File: config.mk
export PLATFORM = asap7
export DESIGN_NAME = icache_mshr_txreq_arb
export DESIGN_NICKNAME = d
export VERILOG_FILES = /design/src/rtl/icache_mshr_txreq_arb.sv
export SDC_FILE = /design/constraint.sdc
export NUM_CORES = 1
export LEC_CHECK = 0
export BUFFER_PORTS_ARGS = -buffer_cell BUFx3_ASAP7_75t_R
export CAP_MARGIN = 10
export CORE_ASPECT_RATIO = 0.75
export CORE_UTILIZATION = 50
export CORNER = TC
export DETAILED_ROUTE_END_ITERATION = 8
export GPL_ROUTABILITY_DRIVEN = 0
export PLACE_DENSITY = 0.85
export SETUP_SLACK_MARGIN = 40.0
export SLEW_MARGIN = 10
export SYNTH_ARGS = -nofsm -noshare
export SYNTH_HDL_FRONTEND = slang
export SYNTH_SLANG_ARGS = --single-unit
File: constraint.sdc
# times in ps, capacitances in fF
create_clock -name clk -period 730 [get_ports clk]
set_input_delay 73 -clock clk [delete_from_list [all_inputs] [get_ports clk]]
set_output_delay 73 -clock clk [all_outputs]
set_load 3 [all_outputs]
File: src/rtl/icache_mshr_txreq_arb.sv
// rtl/icache_mshr_txreq_arb.sv - round-robin arbiter of icache MSHR entries onto the downstream txreq channel
//
// Optional feature macro: ICACHE_TXREQ_CREDIT_EN (credit counter, credit-gated grants, credit_err).
//
// Ports:
//   clk, rst_n     clock, asynchronous active-low reset
//   req_vld        per-entry request valid
//   req_pld        per-entry payload, entry i at [i*PLD_WIDTH +: PLD_WIDTH]
//   req_rdy        one-hot combinational grant
//   out_vld        downstream txreq valid (registered)
//   out_rdy        downstream txreq ready
//   out_pld        registered winning payload
//   out_entry_idx  entry owning out_pld
//   rsp_vld        downstream response, returns one credit
//   credit_cnt     credits currently available
//   credit_err     sticky: response returned while all credits were already home
module icache_mshr_txreq_arb #(
    parameter int ENTRY_NUM  = 8,
    parameter int PLD_WIDTH  = 42,
    parameter int CREDIT_NUM = 4,
    parameter int IDX_WIDTH  = $clog2(ENTRY_NUM),
    parameter int CNT_WIDTH  = $clog2(CREDIT_NUM + 1)
) (
    input  logic                           clk,
    input  logic                           rst_n,
    input  logic [ENTRY_NUM-1:0]           req_vld,
    input  logic [ENTRY_NUM*PLD_WIDTH-1:0] req_pld,
    output logic [ENTRY_NUM-1:0]           req_rdy,
    output logic                           out_vld,
    input  logic                           out_rdy,
    output logic [PLD_WIDTH-1:0]           out_pld,
    output logic [IDX_WIDTH-1:0]           out_entry_idx,
    input  logic                           rsp_vld,
    output logic [CNT_WIDTH-1:0]           credit_cnt,
    output logic                           credit_err
);

    logic                 stage_accept;
    logic                 credit_ok;
    logic                 grant_en;
    logic                 found;
    logic [IDX_WIDTH-1:0] rr_ptr;
    logic [IDX_WIDTH-1:0] grant_idx;
    logic [IDX_WIDTH-1:0] cand;
    logic [PLD_WIDTH-1:0] grant_pld;

    // The stage can take a new payload when empty or when it is being drained this cycle.
    assign stage_accept = !out_vld || out_rdy;

    // Search upward from rr_ptr; ENTRY_NUM is a power of two so the index add wraps for free.
    always_comb begin
        found     = 1'b0;
        grant_idx = '0;
        cand      = '0;
        for (int k = 0; k < ENTRY_NUM; k++) begin
            cand = rr_ptr + IDX_WIDTH'(k);
            if (!found && req_vld[cand]) begin
                found     = 1'b1;
                grant_idx = cand;
            end
        end
    end

    always_comb begin
        grant_pld = '0;
        for (int i = 0; i < ENTRY_NUM; i++) begin
            if (grant_idx == IDX_WIDTH'(i)) begin
                grant_pld = req_pld[i*PLD_WIDTH +: PLD_WIDTH];
            end
        end
    end

    // Gated by rst_n so no requester sees a handshake while reset is held.
    assign grant_en = rst_n && found && stage_accept && credit_ok;
    assign req_rdy  = grant_en ? (ENTRY_NUM'(1) << grant_idx) : '0;

    always_ff @(posedge clk or negedge rst_n) begin
        if (!rst_n) begin
            out_vld       <= 1'b0;
            out_pld       <= '0;
            out_entry_idx <= '0;
            rr_ptr        <= '0;
        end else if (grant_en) begin
            out_vld       <= 1'b1;
            out_pld       <= grant_pld;
            out_entry_idx <= grant_idx;
            rr_ptr        <= grant_idx + 1'b1;
        end else if (out_rdy) begin
            // Drain without reload: payload and index keep their last value.
            out_vld <= 1'b0;
        end
    end

`ifdef ICACHE_TXREQ_CREDIT_EN
    localparam logic [CNT_WIDTH-1:0] CREDIT_MAX = CNT_WIDTH'(CREDIT_NUM);

    logic [CNT_WIDTH-1:0] credit_q;
    logic                 err_q;

    // Uses the registered count, so a credit returned this cycle only helps next cycle.
    assign credit_ok = (credit_q != '0);

    always_ff @(posedge clk or negedge rst_n) begin
        if (!rst_n) begin
            credit_q <= CREDIT_MAX;
            err_q    <= 1'b0;
        end else if (grant_en && !rsp_vld) begin
            credit_q <= credit_q - 1'b1;
        end else if (!grant_en && rsp_vld) begin
            if (credit_q == CREDIT_MAX) begin
                err_q <= 1'b1;
            end else begin
                credit_q <= credit_q + 1'b1;
            end
        end
    end

    assign credit_cnt = credit_q;
    assign credit_err = err_q;
`else
    logic unused_rsp_vld;

    assign credit_ok      = 1'b1;
    assign credit_cnt     = CNT_WIDTH'(CREDIT_NUM);
    assign credit_err     = 1'b0;
    assign unused_rsp_vld = rsp_vld;
`endif

endmodule

# [Word-level counts from Yosys, hierarchy flattened]
# Cells that the tools add are included.
[classes] div_mod_pow=0 n_lt_le_gt_ge=8 bitwise=0 muxes=43 shifts=1 n_eq_ne=7 reduce_logical=20 addsub=8 n_mul=0
[ops] cell="$mux W42" count=8
[ops] cell="$lt A3 B4 Y1 const B" count=8
[ops] cell="$bmux W1 S3" count=8
[ops] cell="$mux W3" count=8
[ops] cell="$mux W1" count=18
[ops] cell="$add A3 B3 Y3 const B" count=4
[ops] cell="$eq A3 B3 Y1 const B" count=4
[ops] cell="$logic_and A1 B1 Y1" count=9
[ops] cell="$logic_not A1 Y1" count=8
[ops] cell="$mux W8" count=1
[ops] cell="$shl A1 B3 Y8 const A" count=1
[ops] cell="$add A3 B1 Y3 const B" count=2
[ops] cell="$add A3 B2 Y3 const B" count=2
[ops] cell="$eq A3 B2 Y1 const B" count=2
[ops] cell="$eq A3 B1 Y1 const B" count=1
[ops] cell="$logic_not A3 Y1" count=1
[ops] cell="$reduce_bool A2 Y1" count=1
[ops] cell="$logic_or A1 B1 Y1" count=1
[totals] romBits=0 out_inout_bits=58 ram_bits=0 n_memories=0 latchBits=0 ff_bits=49

# [Longest topological paths before layout]
# Gate-level depths: netlist (run 1).
[logic_depth] word_depth=33 mapped_depth=15 depth_no_buf=10

# [Worst setup path before layout (run 1)]
# OpenSTA, ideal clock, no wires.
[synth_timing] kind="reg-to-output" from="reg rr_ptr[1]" to="out req_rdy[6]" slack_ps=222.1 path_stages_with_launch=13 path_buffers=4 arrival_ps=434.9 cell_sequence="DFFASRHQNx1 > BUFx6f > BUFx12f > NAND2x1 > OA211x2 > NOR3x1 > OR4x1 > OR4x1 > OA211x2 > NAND2x2 > BUFx2 > BUFx2 > AND4x1"
[synth_via] elab_chain_cells=27 word_cells_on_any_way=57 cone_classes="add/sub (7); shift (1); mux (33); reduce/logical (16)"
[synth_rtl] element="start: declaration" line="42" source="logic [IDX_WIDTH-1:0] rr_ptr;"
[synth_rtl] element="start signal: assignment" line="87" source="rr_ptr <= grant_idx + 1'b1;"
[synth_rtl] element="branches (longest 26 deep; another with $add A3 B1 Y3)"
[synth_rtl] element="$mux W8 *" line="75" source="assign req_rdy = grant_en ? (ENTRY_NUM'(1) << grant_idx) : '0;"
[synth_rtl] element="end: declaration" line="28" source="output logic [ENTRY_NUM-1:0] req_rdy,"
# Mark *: on every way between the ends. The select of a mux whose other input is x is not followed.

# [Worst setup path after layout (run 1)]
[layout_timing] from="reg rr_ptr[1]" to="out req_rdy[3]"
# The elaborated chain is that of the path after synthesis.

==> results.yml, run 1 <==
grt:
  grt_pass1_wl_um: 5160
  grt_pass1_vias: 8902
  grt_usage_pct: 17.0
  grt_remaining_overflow: 0
  busiest_layer: "M2"
  grt_max_degree: 71
  grtUsagem4_pct: 10.1
  grtUsagem3_pct: 29.8
  m2_usage_pct: 37.8
synth:
  syn_inst: 728
  synth_seq_cells: 49
  synth_compound_area_share_pct: 41.0
  ys.flop_type: "DFFASRHQNx1"
  synth_warnings: 1
  synth_comb_area_leader: "compound AO/OA/AOI/OAI gates"
  async_flop_share_pct: 100
  syn_area_um2: 91.8
  synth.avg_cell_area_um2: 0.126
  synth_xor_xnor_area_share_pct: 1.24
  synthSimpleGateAreaFrac_pct: 27.1
  yosysSeqAreaShare_pct: 20.2
  ys_types: 43
  synthAdderAreaFrac_pct: 0
layout:
  layout_commonest_cell: "BUFx3"
  drive_above_1_share_pct: 51.2
  n_antenna_cell: 0
  area_growth_pct: 38.9
  final_util_pct: 70.4
  final_cell_mix: "415 x BUFx3, 57 x INVx1, 57 x NAND2x1, 57 x AND4x1, 56 x AND3x1"
  instances_no_fill: 1208
  fin_nets: 1469
floorplan:
  fp.dieW_um: 17.6
  fp.dieH_um: 13.7
  core_area_um2: 181
  fp-row-count: 43
  dieArea_um2: 242
  io_pins: 406
  start_util_pct: 50.7
timing:
  skew_ps: 5.22
  hold_viol: 0
  holdWs_ps: 24.3
  rsz0062_at_grt: "no"
  slew_headroom_pct: 43.1
  slew_viol_final: 0
  tightestPinTransition_ps: 182
  period_share_pct: 90.9
  finalSetupViolCount: 0
  fin_crit_ps: 663
  fin_tns_setup_ps: 0
  fmaxAchievable_mhz: 1510
critical_path:
  worst_setup_path_start_kind: "flip-flop"
  required_ps: 657
  worst_path_largest_cell_delay_ps: 85
  slowest_stage: "DFFASRHQNx1"
  crit_path_frequent_cell: "AND2x2"
  endpoint_kind: "output port"
  worstPathCellList: "BUFx6f -> OR2x2 -> XNOR2x1 -> OR3x1 -> OA211x2 -> AO221x1 -> NAND3x2 -> AND2x2 -> AND2x2 -> AND2x2 -> BUFx3"
  crit_fanout: 23
  crit_type: "flip-flop to output port"
  crit_arrival_ps: 590
route:
  via_per_inst: 8.50
  dr.pass1.iters: 4
  drc: 0
  postRouteAntennaNets: 0
  avgRoutedWirePerCell_um: 2.98
  first_iter_violations: 326
  vias: 10300
  wl_um: 3600
clocking:
  cts_max_path_buffers: 2
  numCtsBuffers: 5
  clock-root-buffer: "BUFx4"
  clkTransAtPathRegs_ps: 32
  cts_tree: "built"
  clock_latency_ps: 63
  cts.sinks: 49
  cts-htree-levels: 2
  ctsHoldBuffers: 0
place:
  dp.cells: 1196
  dp_hpwl_um: 2770
  port_buffers: 400
worst_hold_path:
  hp-class: "input port to async pin"
flow_run:
  drv_cap: 0
run_status:
  outcome: "finished clean"
sequential cells by signal, indices dropped and copies added (netlist names):
register,flops
out_pld,42
out_vld,1
rr_ptr,3
out_entry_idx,3
through the flow:
| step | setup slack (ps) | instance area (um^2) |
|---|---|---|
| after floorplan | 222 | 94.1 |
| after global placement | 82.7 | 126 |
| after detailed placement | 76.9 | 126 |
| after CTS | 56.0 | 128 |
| after global routing | 55.0 | 128 |
| final | 66.6 | 128 |
routing by layer:
metal / vias up / wire, um
M1: 3604 / -
M2: 5171 / 1050
M3: 1212 / 1500
M4: 275 / 787
M5: 4 / 261
M6: 4 / 0
M7: - / 0
worst paths after layout:
path / slack, ps / cells past startpoint / endpoint / start
worst max-delay path: 67 / 11 / req_rdy[3] / rr_ptr[1]
worst min-delay path: 24 / 1 / out_pld[14] / rst_n
worst max register to register: 92 / 11 / out_pld[20] / rr_ptr[1]
worst min register to register: 72 / 2 / out_entry_idx[1] / out_entry_idx[1]
max in group asynchronous: 658 / 1 / out_pld[1] / rst_n
min in group clk: 37 / 3 / out_vld / out_rdy
cell families (layout without fill, tap and decap cells):
family | Yosys count | count (layout)
xor+xnor | 7 | 7
flops | 49 | 49
compound gates | 275 | 275
other cells | 2 | 53
buf+inv | 141 | 484
simple gates | 254 | 254
layout make-up:
type,instances,area [um^2]
tap,86,2.51
inverter,58,2.55
tie,53,2.32
multi-input combinational,536,63.8
sequential,49,18.6
clock inverter,3,0.525
timing repair buffer,418,36.8
clock buffer,5,0.510
fill,1015,53.6
Yosys cell counts, types with 2 or more instances:
| cell | count | area (um^2) |
|---|---|---|
| AND2x4 | 4 | 0.583 |
| INVx1 | 57 | 2.49 |
| OA21x2 | 29 | 2.96 |
| OR4x1 | 20 | 2.04 |
| AOI221x1 | 2 | 0.408 |
| AND4x1 | 57 | 5.82 |
| AOI22x1 | 4 | 0.583 |
| NAND2x1 | 58 | 5.07 |
| AO32x1 | 42 | 4.90 |
| NOR3x1 | 12 | 1.92 |
| AO21x1 | 36 | 3.15 |
| OR2x2 | 2 | 0.175 |
| AND3x1 | 57 | 4.99 |
| AO211x2 | 3 | 0.700 |
| AOI21x1 | 2 | 0.233 |
| OA211x2 | 32 | 3.73 |
| BUFx2 | 62 | 4.52 |
| BUFx12f | 2 | 0.525 |
| BUFx3 | 15 | 1.31 |
| OA31x2 | 42 | 9.19 |
| NAND2x2 | 2 | 0.292 |
| DFFASRHQNx1 | 49 | 18.6 |
| AO22x1 | 36 | 4.72 |
| AND3x2 | 2 | 0.204 |
| AO221x1 | 34 | 4.96 |
| OAI21x1 | 2 | 0.233 |
| AND5x1 | 3 | 0.350 |
| OR3x1 | 17 | 1.49 |
| BUFx6f | 3 | 0.437 |
| AND2x2 | 13 | 1.14 |
| NOR2x1 | 5 | 0.437 |
| AO222x2 | 9 | 1.57 |
| XNOR2x2 | 5 | 0.802 |
timing repair:
item | 4_1_cts | 5_1_grt
cloned | 0 | 0
setup endpoints to repair | 3 | 2
gates resized for setup | 0 | 2
setup buffers | 4 | 0
critical path, delay by kind of cell (launching register included):
family	cells	cell delay (ps)
xor+xnor	1	33
simple gates	6	253
buf+inv	2	56
flops	1	85
compound gates	2	94
Power of run 1 is left out: the tool's default activity adds up to more than one toggle a clock period on the data nets, which glitch-free logic cannot reach.
==> run 2: changes to the inputs <==
--- a/config.mk
+++ b/config.mk
@@ -7,12 +7,14 @@
 export LEC_CHECK = 0
 export BUFFER_PORTS_ARGS = -buffer_cell BUFx3_ASAP7_75t_R
 export CAP_MARGIN = 10
+export CELL_PAD_IN_SITES_DETAIL_PLACEMENT = 1
+export CELL_PAD_IN_SITES_GLOBAL_PLACEMENT = 1
 export CORE_ASPECT_RATIO = 0.75
-export CORE_UTILIZATION = 50
+export CORE_UTILIZATION = 37
 export CORNER = TC
 export DETAILED_ROUTE_END_ITERATION = 8
 export GPL_ROUTABILITY_DRIVEN = 0
-export PLACE_DENSITY = 0.85
+export PLACE_DENSITY = 0.86
 export SETUP_SLACK_MARGIN = 40.0
 export SLEW_MARGIN = 10
 export SYNTH_ARGS = -nofsm -noshare
==> run 2 against run 1 <==
  * First-iteration DRC count decreased by 4.6%
  * Global-route usage shrank 2.8 points
  * Via count shrank 0.12%
==> results.yml, run 2 (synthesis results as in run 1) <==
flow_run:
  drv_cap: 0
worst_hold_path:
  hp-class: "input port to async pin"
timing:
  hold_viol: 0
  tightestPinTransition_ps: 206
  fmaxAchievable_mhz: 1480
  skew_ps: 4.76
  period_share_pct: 92.8
  fin_crit_ps: 677
  rsz0062_at_grt: "yes"
  finalSetupViolCount: 0
  fin_tns_setup_ps: 0
  slew_viol_final: 0
  slew_headroom_pct: 35.5
route:
  wl_um: 3880
  avgRoutedWirePerCell_um: 3.18
  vias: 10300
  dr.pass1.iters: 4
  first_iter_violations: 311
  drc: 0
  via_per_inst: 8.39
  postRouteAntennaNets: 0
layout:
  top_register: "out_pld"
  n_antenna_cell: 0
  layout_commonest_cell: "BUFx3"
  final_area_um2: 128
  drive_above_1_share_pct: 51.1
  final_cell_mix: "416 x BUFx3, 58 x NAND2x1, 57 x INVx1, 57 x AND4x1, 57 x AND3x1"
  fin_nets: 1469
  final_util_pct: 52.2
  seqCellArea_um2: 18.6
  top_regs: "out_pld (42), out_entry_idx (3), rr_ptr (3)"
  multi_input_area_um2: 63.9
  area_growth_pct: 39.3
  fill_cells: 1835
  largest_register_ffs: 42
clocking:
  clkTransAtPathRegs_ps: 35
  clock-root-buffer: "BUFx4"
  ctsHoldBuffers: 0
  clock_latency_ps: 62
  cts.sinks: 49
  cts_tree: "built"
  numCtsBuffers: 5
  cts-htree-levels: 2
  cts_max_path_buffers: 2
grt:
  grt_pass1_wl_um: 5590
  grt_remaining_overflow: 0
  grt_max_degree: 56
  grt_pass1_vias: 9361
  grt_usage_pct: 14.2
floorplan:
  io_pins: 406
  dieArea_um2: 316
  fp.dieH_um: 15.6
  start_util_pct: 37.5
  fp-row-count: 50
  core_area_um2: 245
  fp.dieW_um: 20.2
critical_path:
  crit_type: "flip-flop to output port"
  r2r-start: "rr_ptr[1]"
  endpoint_kind: "output port"
  r2r_cells: 11
  regToRegSetupSlack_ps: 91
  required_ps: 657
  critPathLaunch: "rr_ptr[1]"
  crit_fanout: 34
  crit_arrival_ps: 604
  cp-endpoint: "req_rdy[2]"
  worst_setup_path_start_kind: "flip-flop"
  worst_r2r_endpoint: "out_pld[1]"
place:
  placed_cell_area_um2: 126
  dp_hpwl_um: 3030
  port_buffers: 400
run_status:
  outcome: "finished clean"
## run 2: metal layers
| metal | wire (um) | vias up | part of all wire (%) | global-route usage (%) |
|---|---|---|---|---|
| M7 | 0 | - | 0 | 0 |
| M6 | 0 | 0 | 0 | 0 |
| M5 | 312 | 4 | 8.0 | 6.29 |
| M4 | 654 | 246 | 17 | 7.44 |
| M3 | 1610 | 973 | 41 | 25.0 |
| M2 | 1310 | 5433 | 34 | 31.6 |
| M1 | - | 3602 | - | - |
## run 2: how the worst min path moves through the flow
stage | start | endpoint | slack, ps
6_report | rst_n | out_pld[25] | 20
3_5_place_dp | out_entry_idx[0] | out_entry_idx[0] | 71
4_1_cts | rst_n | out_pld[38] | 35
5_1_grt | rst_n | out_pld[25] | 26
3_3_place_gp | out_entry_idx[0] | out_entry_idx[0] | 70
2_1_floorplan | rst_n | out_entry_idx[0] | 52
## run 2: layout make-up
class	count	area share (%)
Multi-Input combinational cell	536	49.9
Timing Repair Buffer	418	28.7
Sequential cell	49	14.5
Tap cell	100	2.28
Inverter	58	1.99
Tie cell	53	1.81
Clock inverter	3	0.410
Clock buffer	5	0.399
## run 2: what timing repair did
action                     4_1_cts  5_1_grt
setup endpoints to repair        4        3
pin swaps                        0        1
gates cloned                     0        0
resized for setup                0        2
setup buffers                    3        0
hold endpoints to repair         0        0
## run 2: worst max-delay path: stages, from the launching register on
cell and delay [ps]:
DFFASRHQNx1 63, BUFx3 42, OR2x2 45, XNOR2x1 34
OR3x1 51, OA211x2 51, AO221x1 44, AO22x2 75
AND3x1 63, AND3x1 31, BUFx3 22
## run 2: stage by stage
step                      std cells  worst slack, ps  hold slack (ps)
after global routing           1222             35.6             25.8
final                          1222             52.8             19.5
after global placement         1211             65.9             70.4
after detailed placement       1211             57.5             71.1
after floorplan                 779              222             51.8
after CTS                      1222             46.8             34.5
Power of run 2 is left out for the same reason.
==> run 3: changes to the inputs <==
--- a/config.mk
+++ b/config.mk
@@ -10,11 +10,11 @@
 export CELL_PAD_IN_SITES_DETAIL_PLACEMENT = 1
 export CELL_PAD_IN_SITES_GLOBAL_PLACEMENT = 1
 export CORE_ASPECT_RATIO = 0.75
-export CORE_UTILIZATION = 37
+export CORE_UTILIZATION = 34
 export CORNER = TC
 export DETAILED_ROUTE_END_ITERATION = 8
 export GPL_ROUTABILITY_DRIVEN = 0
-export PLACE_DENSITY = 0.86
+export PLACE_DENSITY = 0.8
 export SETUP_SLACK_MARGIN = 40.0
 export SLEW_MARGIN = 10
 export SYNTH_ARGS = -nofsm -noshare
==> constraint.sdc (replaced) <==
# times in ps, capacitances in fF
create_clock -name clk -period 628 [get_ports clk]
set_input_delay 62.8 -clock clk [delete_from_list [all_inputs] [get_ports clk]]
set_output_delay 62.8 -clock clk [all_outputs]
set_load 3 [all_outputs]
==> run 3 against run 2 <==
  * Setup slack got worse by 6.1 ps
  * Global-route usage shrank 0.74 points
  * Clock skew up 0.69 ps
  * Final cell count is 4.1% higher
  * Non-clock buffer count is 44 higher
  * Register-to-register slack worse by 34 ps
  * Sequential share of layout area shrank 0.69 points
==> results.yml, run 3 (synthesis results as in run 1) <==
timing:
  slew_viol_final: 0
  tightestPinTransition_ps: 190
  fin_crit_ps: 581
  hold_viol: 0
  skew_ps: 5.45
  finalSetupViolCount: 0
  slew_headroom_pct: 40.5
  fin_tns_setup_ps: 0
  fmaxAchievable_mhz: 1720
  rsz0062_at_grt: "yes"
  period_share_pct: 92.6
floorplan:
  io_pins: 406
  start_util_pct: 34.6
  fp.dieW_um: 21.0
  fp-row-count: 52
  dieArea_um2: 341
  core_area_um2: 265
  fp.dieH_um: 16.2
grt:
  grt_pass1_vias: 9412
  grt_pass1_wl_um: 5660
  grt_max_degree: 52
  grt_usage_pct: 13.5
  grt_remaining_overflow: 0
clocking:
  cts_tree: "built"
  ctsHoldBuffers: 0
  cts_max_path_buffers: 2
  cts-htree-levels: 2
  clock-root-buffer: "BUFx4"
  numCtsBuffers: 5
  clock_latency_ps: 63
  clkTransAtPathRegs_ps: 34
  cts.sinks: 49
critical_path:
  r2r-start: "rr_ptr[1]"
  endpoint_kind: "output port"
  r2r_cells: 13
  crit_arrival_ps: 518
  required_ps: 565
  worst_path_largest_cell_delay_ps: 76
  worst_r2r_endpoint: "out_pld[17]"
  worstPathCellList: "BUFx3 -> BUFx6f -> XOR2x2 -> NOR3x1 -> OR4x1 -> OR4x1 -> OA211x2 -> NAND2x2 -> BUFx12f -> AND4x1 -> BUFx3"
  worst_setup_path_start_kind: "flip-flop"
  crit_type: "flip-flop to output port"
  slowest_stage: "DFFASRHQNx1"
  regToRegSetupSlack_ps: 58
  crit_fanout: 7
place:
  dp_hpwl_um: 3100
  port_buffers: 400
layout:
  drive_above_1_share_pct: 54.1
  area_growth_pct: 46.3
  fill_cells: 1980
  largest_register_ffs: 42
  fin_nets: 1515
  layout_commonest_cell: "BUFx3"
  top_register: "out_pld"
  n_antenna_cell: 0
  top_regs: "out_pld (42), out_entry_idx (3), rr_ptr (3)"
  final_cell_mix: "440 x BUFx3, 57 x INVx1, 57 x AND4x1, 55 x AND3x1, 51 x NAND2x1"
flow_run:
  drv_cap: 0
route:
  first_iter_violations: 236
  wl_um: 4070
  postRouteAntennaNets: 0
  drc: 0
  dr.pass1.iters: 4
  via_per_inst: 8.24
  avgRoutedWirePerCell_um: 3.20
  vias: 10500
run_status:
  outcome: "finished clean"
worst_hold_path:
  hp-class: "input port to async pin"
[run 3: changes by cell type in the layout (fill, tap and decap cells not counted), moves of 3 or more]
cell / delta
BUFx12f: +3
BUFx3: +24
NAND2x1: -7
NAND2x2: +7
BUFx10: +3
BUFx6f: +8
[run 3: per-layer routing]
layer  GRT usage, %  wire [um]  up-vias
M7                0          0        -
M6                0          0        2
M5             6.32        334        6
M4             6.17        670      241
M3             23.1       1630      992
M2             31.2       1440     5538
M1                -          -     3696
[run 3: cell type report]
| cell class | instances | area (um^2) | share of cell area (%) |
|---|---|---|---|
| tap | 104 | 3.03 | 2.26 |
| clock inverter | 3 | 0.365 | 0.271 |
| multi-input combinational | 538 | 65.1 | 48.4 |
| sequential | 49 | 18.6 | 13.8 |
| tie | 53 | 2.32 | 1.73 |
| clock buffer | 5 | 0.510 | 0.380 |
| timing repair buffer | 462 | 41.9 | 31.2 |
| inverter | 58 | 2.55 | 1.90 |
[run 3: worst max path at each step]
| stage | cells past startpoint | to | from |
|---|---|---|---|
| after floorplan | 12 | req_rdy[6] | rr_ptr[1] |
| after global placement | 11 | out_pld[39] | rr_ptr[1] |
| after detailed placement | 11 | out_pld[17] | rr_ptr[1] |
| after CTS | 11 | req_rdy[3] | rr_ptr[1] |
| after global routing | 12 | req_rdy[6] | rr_ptr[1] |
| final | 11 | req_rdy[6] | rr_ptr[1] |
[run 3: timing repair]
item	CTS	global route
gates resized for setup	16	37
setup endpoints to repair	8	21
setup buffers	10	22
pin swaps	5	25
gates cloned	1	8
[run 3: critical path, delay by kind of cell, from the launching register on]
kind / cells / cell delay (ps)
flip-flops: 1 / 76
AND/OR/NAND/NOR: 5 / 182
XOR/XNOR: 1 / 43
buffers and inverters: 4 / 101
AO/OA/AOI/OAI: 1 / 47
[run 3: stage by stage]
step	utilization [%]	area, um^2	hold WS [ps]	worst slack (ps)	cells
floorplan	-	94.1	41.6	130	779
global placement	48.0	127	64.9	50.1	1223
detailed placement	48.0	127	65.8	48.1	1223
CTS	49.0	130	22.2	40.0	1242
global route	50.6	134	19.1	30.7	1272
finish	50.6	134	16.1	46.7	1272
Power of run 3 is left out for the same reason.
